==> src/rtl/bcd_pkg.sv <==
// Shared constants and state encoding for the BCD <-> binary conversion paths.
// The binary-to-BCD side uses threshold 5 / add 3; this side uses threshold 8 / subtract 3.
package bcd_pkg;

    localparam int         DIGIT_W     = 4;
    localparam logic [3:0] CORR_THRESH = 4'd8;
    localparam logic [3:0] CORR_SUB    = 4'd3;
    localparam logic [3:0] BCD_MAX     = 4'd9;

    typedef enum logic [1:0] {
        IDLE,
        CONV,
        DONE
    } state_t;

endpackage

==> src/rtl/bcd_sub3_cell.sv <==
// One BCD digit correction step of reverse double dabble: digits >= 8 after a right shift lose 3.
module bcd_sub3_cell
    import bcd_pkg::*;
(
    input  logic [DIGIT_W-1:0] d,
    output logic [DIGIT_W-1:0] q
);

    assign q = (d >= CORR_THRESH) ? d - CORR_SUB : d;

endmodule

==> src/rtl/bcd_to_bin.sv <==
// Iterative BCD-to-binary converter: one right shift plus per-digit correction per clock,
// BIN_W iterations per request, start/ready handshake in, single-cycle done pulse out.
module bcd_to_bin
    import bcd_pkg::*;
#(
    parameter int DIGITS = 4,
    parameter int BIN_W  = 14
) (
    input  logic                  clk,
    input  logic                  reset,
    input  logic                  start,
    input  logic [4*DIGITS-1:0]   bcd_in,
    output logic                  in_ready,
    output logic                  done,
    output logic [BIN_W-1:0]      bin_out,
    output logic                  err
);

    localparam int BCD_W  = DIGIT_W * DIGITS;
    localparam int WORK_W = BCD_W + BIN_W;
    localparam int CNT_W  = $clog2(BIN_W + 1);
    localparam logic [CNT_W-1:0] LAST_CNT = CNT_W'(BIN_W - 1);

    state_t              state, state_nxt;
    logic [WORK_W-1:0]   work, work_nxt;
    logic [WORK_W-1:0]   work_shift, work_corr;
    logic [CNT_W-1:0]    cnt, cnt_nxt;
    logic [BIN_W-1:0]    bin_nxt;
    logic                err_nxt, done_nxt;
    logic [DIGITS-1:0]   digit_bad;

    // Work register is {bcd field, bin field}; binary bits fall out of the BCD field into bin.
    assign work_shift            = work >> 1;
    assign work_corr[BIN_W-1:0]  = work_shift[BIN_W-1:0];

    for (genvar i = 0; i < DIGITS; i++) begin : g_digit
        bcd_sub3_cell u_cell (
            .d (work_shift[BIN_W + DIGIT_W*i +: DIGIT_W]),
            .q (work_corr [BIN_W + DIGIT_W*i +: DIGIT_W])
        );
        assign digit_bad[i] = bcd_in[DIGIT_W*i +: DIGIT_W] > BCD_MAX;
    end

    assign in_ready = (state == IDLE);

    always_comb begin
        // NOTE: every output of this block gets a default first, so no path leaves one unassigned (no latch).
        state_nxt = state;
        work_nxt  = work;
        cnt_nxt   = cnt;
        bin_nxt   = bin_out;
        err_nxt   = err;
        done_nxt  = 1'b0;
        case (state)
            IDLE: begin
                if (start) begin
                    if (|digit_bad) begin
                        bin_nxt   = '0;
                        err_nxt   = 1'b1;
                        done_nxt  = 1'b1;
                        state_nxt = DONE;
                    end else begin
                        work_nxt  = {bcd_in, {BIN_W{1'b0}}};
                        cnt_nxt   = '0;
                        state_nxt = CONV;
                    end
                end
            end
            CONV: begin
                work_nxt = work_corr;
                cnt_nxt  = cnt + 1'b1;
                if (cnt == LAST_CNT) begin
                    bin_nxt   = work_corr[BIN_W-1:0];
                    err_nxt   = 1'b0;
                    done_nxt  = 1'b1;
                    state_nxt = DONE;
                end
            end
            DONE:    state_nxt = IDLE;
            default: state_nxt = IDLE;
        endcase
    end

    // NOTE: sequential state uses non-blocking assignments so every flop samples pre-edge values.
    always_ff @(posedge clk) begin
        if (reset) begin
            state   <= IDLE;
            work    <= '0;
            cnt     <= '0;
            bin_out <= '0;
            err     <= 1'b0;
            done    <= 1'b0;
        end else begin
            state   <= state_nxt;
            work    <= work_nxt;
            cnt     <= cnt_nxt;
            bin_out <= bin_nxt;
            err     <= err_nxt;
            done    <= done_nxt;
        end
    end

endmodule

==> config.mk <==
export PLATFORM = asap7
export DESIGN_NAME = bcd_to_bin
export DESIGN_NICKNAME = d
export VERILOG_FILES = /design/src/rtl/bcd_pkg.sv /design/src/rtl/bcd_sub3_cell.sv /design/src/rtl/bcd_to_bin.sv
export SDC_FILE = /design/constraint.sdc
export NUM_CORES = 1
export LEC_CHECK = 0
export ABC_AREA = 1
export ABC_CLOCK_PERIOD_IN_PS = 252
export BUFFER_PORTS_ARGS = -buffer_cell BUFx2_ASAP7_75t_R
export CAP_MARGIN = 5
export CORE_ASPECT_RATIO = 0.7
export CORE_MARGIN = 2
export CORE_UTILIZATION = 35
export CORNER = TC
export DETAILED_ROUTE_END_ITERATION = 8
export GPL_TIMING_DRIVEN = 0
export PLACE_DENSITY_LB_ADDON = 0.3
export SLEW_MARGIN = 30
export SYNTH_ARGS = -nofsm -noshare
export SYNTH_HDL_FRONTEND = slang
export SYNTH_SLANG_ARGS = --single-unit
==> constraint.sdc <==
# times in ps, capacitances in fF
create_clock -name clk -period 252 [get_ports clk]
set_clock_uncertainty 10 [all_clocks]
set_input_delay 50.4 -clock clk [delete_from_list [all_inputs] [get_ports clk]]
set_output_delay 50.4 -clock clk [all_outputs]
set_load 0.5 [all_outputs]
==> flow_results.xml <==
<?xml version="1.0" encoding="UTF-8"?>
<metrics>
  <group name="pwr">
    <metric name="pwr-share-comb" unit="%">27.2</metric>
    <metric name="intPower" unit="mW">0.364</metric>
    <metric name="power.share.switching" unit="%">30.6</metric>
    <metric name="share_clk_of_total_power" unit="%">21.3</metric>
    <metric name="sequentialPowerShare" unit="%">51.5</metric>
    <metric name="total_leakage_power" unit="nW">42.0</metric>
    <metric name="power_density" unit="mW/mm2">11200</metric>
    <metric name="vdd_drop_max" unit="mV">2.53</metric>
    <metric name="p_switching" unit="mW">0.161</metric>
    <metric name="design_power_total" unit="mW">0.525</metric>
  </group>
  <group name="setup_path">
    <metric name="crit_path_end_kind" unit="">flop</metric>
    <metric name="worst_setup_path_startpoint" unit="">state[1]</metric>
    <metric name="critical_path_class" unit="">reg -&gt; reg</metric>
    <metric name="cp.required" unit="ps">295</metric>
    <metric name="worst_path_arrival" unit="ps">291</metric>
    <metric name="critical_path.reg2reg.startpoint" unit="">state[1]</metric>
    <metric name="maximum_fanout_encountered_on_the_critical_timing_path" unit="">10</metric>
    <metric name="critPathLaunchType" unit="">flop</metric>
  </group>
  <group name="sta">
    <metric name="finalCriticalPeriod" unit="ps">248</metric>
    <metric name="unrepaired_setup_endpoints_after_global_routing" unit="">true</metric>
    <metric name="timing.setup.tns" unit="ps">0</metric>
    <metric name="setup_viol_count_final" unit="">0</metric>
    <metric name="max_freq" unit="MHz">4030</metric>
    <metric name="maxSlewHeadroom" unit="%">77.3</metric>
    <metric name="hold_viol_final" unit="">0</metric>
    <metric name="max_slew.worst_pin.slew" unit="ps">72.8</metric>
    <metric name="timing_max_transition_violations_final" unit="">0</metric>
    <metric name="layout_worst_path_cycle_share" unit="%">98.5</metric>
  </group>
  <group name="floorplanning">
    <metric name="initial_utilization" unit="%">36.9</metric>
    <metric name="die_area" unit="um2">221</metric>
    <metric name="core_region_area" unit="um2">111</metric>
    <metric name="rows" unit="">32</metric>
    <metric name="top_level_ports" unit="">36</metric>
    <metric name="dieWidth" unit="um">16.9</metric>
    <metric name="die_h" unit="um">13.0</metric>
  </group>
  <group name="finish">
    <metric name="area_growth_syn_to_layout" unit="%">14.7</metric>
    <metric name="final_cell_mix" unit="">DFFHQNx1 (51), NAND2x1 (45), AOI21x1 (43)</metric>
    <metric name="final_cell_area" unit="um2">47.0</metric>
    <metric name="nNetsFinal" unit="">393</metric>
    <metric name="layout-drive-gt1-share" unit="%">28.4</metric>
    <metric name="number_of_antenna_diodes" unit="">0</metric>
    <metric name="utilization_after_layout" unit="%">42.3</metric>
    <metric name="most_frequent_standard_cell_in_the_layout_excluding_fill_and_tap_cells" unit="">DFFHQNx1</metric>
    <metric name="fill_cells" unit="">567</metric>
  </group>
  <group name="drt">
    <metric name="initialDrtViolationCount" unit="">39</metric>
    <metric name="firstDrtPassIters" unit="">3</metric>
    <metric name="route.detailed.wl_per_inst" unit="um">1.76</metric>
    <metric name="detail-route-antenna-nets" unit="">0</metric>
    <metric name="route.final.wire_length" unit="um">770</metric>
    <metric name="routed-via-count" unit="">2709</metric>
    <metric name="routed_via_density" unit="">6.20</metric>
    <metric name="drc" unit="">0</metric>
  </group>
  <group name="synthesis">
    <metric name="synthesis.area" unit="um2">40.9</metric>
    <metric name="synth_cells" unit="">325</metric>
    <metric name="syn-num-nets" unit="">344</metric>
    <metric name="synth.lib_cells_used.distinct" unit="">23</metric>
    <metric name="synth-async-reset-ratio" unit="%">0</metric>
    <metric name="synth-seq-area-share" unit="%">36.3</metric>
    <metric name="synth-simple-area-share" unit="%">20.4</metric>
    <metric name="yosysWarningCount" unit="">1</metric>
    <metric name="synth_top_cells_by_area" unit="">DFFHQNx1 (36%), AOI21x1 (12%), OAI21x1 (11%), NAND2x1 (9.6%), NOR2x1 (5.6%)</metric>
    <metric name="yosys_most_used_dff" unit="">DFFHQNx1</metric>
    <metric name="synth-compound-area-share" unit="%">29.2</metric>
    <metric name="leading_area_contributor_after_synthesis" unit="">DFFHQNx1</metric>
    <metric name="synth_top_area_share" unit="%">36.3</metric>
    <metric name="syn_avg_cell_area" unit="um2">0.126</metric>
    <metric name="post_synth_fa_ha_maj_area_fraction" unit="%">0</metric>
    <metric name="ys_seq_elements" unit="">51</metric>
    <metric name="yosys.area_share.xor_xnor" unit="%">3.53</metric>
    <metric name="largest_family_of_logic_cells_by_synthesized_area" unit="">compound AO/OA/AOI/OAI gates</metric>
  </group>
  <group name="clock_tree">
    <metric name="cts-buffers-inserted" unit="">5</metric>
    <metric name="cts_max_level" unit="">2</metric>
    <metric name="clk-insertion-delay-late" unit="ps">58</metric>
    <metric name="cts_max_path_buffers" unit="">2</metric>
    <metric name="clock_tree.root_cell" unit="">BUFx4</metric>
    <metric name="tritoncts" unit="">built</metric>
    <metric name="clk_pin_slew_worst_paths" unit="ps">28</metric>
    <metric name="clock-sinks" unit="">51</metric>
  </group>
  <group name="global_routing">
    <metric name="grt.overflow.total" unit="">0</metric>
    <metric name="gr-usage-all-layers" unit="%">4.37</metric>
    <metric name="grt_pass1_vias" unit="">2512</metric>
    <metric name="wire_length_of_the_first_global_routing_pass" unit="mm">1.24</metric>
    <metric name="grt_max_degree" unit="">14</metric>
  </group>
  <group name="placed_design">
    <metric name="numPortBuffers" unit="">34</metric>
    <metric name="placement.cell_area" unit="um2">45.3</metric>
    <metric name="gp_routability_congestion" unit="">0.539</metric>
    <metric name="hpwlAfterDp" unit="um">579</metric>
  </group>
  <group name="status">
    <metric name="status" unit="">finished clean</metric>
  </group>
  <group name="run">
    <metric name="maxCapViolCount" unit="">0</metric>
  </group>
  <group name="worst_hold_path">
    <metric name="worstHoldStart" unit="">bcd_in[15]</metric>
    <metric name="worstHoldPathType" unit="">in -&gt; reg</metric>
  </group>
</metrics>
cell families (layout without fill, tap and decap cells):
kind of cell           after synthesis  count (layout)
buffers and inverters               66             114
XOR/XNOR                             9               9
AO/OA/AOI/OAI                      107             107
flip-flops                          51              51
AND/OR/NAND/NOR                     92              92
final cells by class:
type                    count  area (um2)  share of cell area [%]
plain buffers              21        2.62                    5.59
repair buffers             42        3.22                    6.86
well taps                  64        1.87                    3.97
multi-input cells         208        21.8                    46.4
inverters                  45        2.03                    4.32
clock buffers               6       0.583                    1.24
flip-flops and latches     51        14.9                    31.7
final timing paths:
check,cells past startpoint,endpoint,slack [ps]
setup / recovery,8,work[12],4
hold / removal,3,work[29],6
setup reg to reg,8,work[12],4
hold reg to reg,1,cnt[3],42
layer usage:
| metal | routed length [um] | share of wire [%] | vias to the layer above | global-route usage (%) |
|---|---|---|---|---|
| M7 | 0 | 0 | - | 0 |
| M6 | 0 | 0 | 0 | 0 |
| M5 | 40 | 5.2 | 0 | 1.73 |
| M4 | 41 | 5.3 | 39 | 1.32 |
| M3 | 331 | 43 | 84 | 7.65 |
| M2 | 357 | 46 | 1464 | 10.6 |
| M1 | - | - | 1122 | - |
sequential cells by signal (all words and copies together), names as in the netlist:
name     cells
cnt          4
err          1
state        2
bin_out     14
work        29
done         1
cell usage after synthesis (2+ instances only):
library cell	number
DFFHQNx1	51
NAND2x1	45
AOI21x1	43
INVx1	43
OAI21x1	39
NOR2x1	26
AO21x1	15
AND2x2	12
OA21x2	9
BUFx2	8
BUFx6f	7
XOR2x2	7
BUFx3	5
AND3x1	3
INVx2	2
NOR3x1	2
XNOR2x2	2
power groups by stage:
| stage | registers, mW | clock network, mW | logic [mW] |
|---|---|---|---|
| 5_1_grt | 0.272 | 0.122 | 0.150 |
| 6_report | 0.271 | 0.112 | 0.143 |
| 3_3_place_gp | 0.281 | 0 | 0.132 |
| 2_1_floorplan | 0.280 | 0 | 0.113 |
| 4_1_cts | 0.271 | 0.114 | 0.135 |
| 3_5_place_dp | 0.281 | 0 | 0.133 |
per-stage QoR:
step / instances / hold slack (ps) / setup slack (ps)
floorplan: 325 / 40.2 / 1.35
global placement: 423 / 41.5 / -16.0
detailed placement: 423 / 42.5 / -15.4
CTS: 431 / 5.31 / 1.88
global route: 437 / 4.17 / -3.20
finish: 437 / 5.84 / 3.66
timing repair:
action	in CTS	in global routing
pin swaps	0	2
hold buffers	0	0
cloned	0	1
resized for setup	2	7
setup buffers	2	5
setup endpoints to repair	24	35
worst max-delay path: stages (launching register included):
cell and delay [ps]:
DFFHQNx1 67, AND2x4 31, NAND2x2 15, AND2x2 23, OAI21x1 18, BUFx6f 27
BUFx12f 22, NAND2x1 13, AOI21x1 11
(Power assumes the default switching activity.)
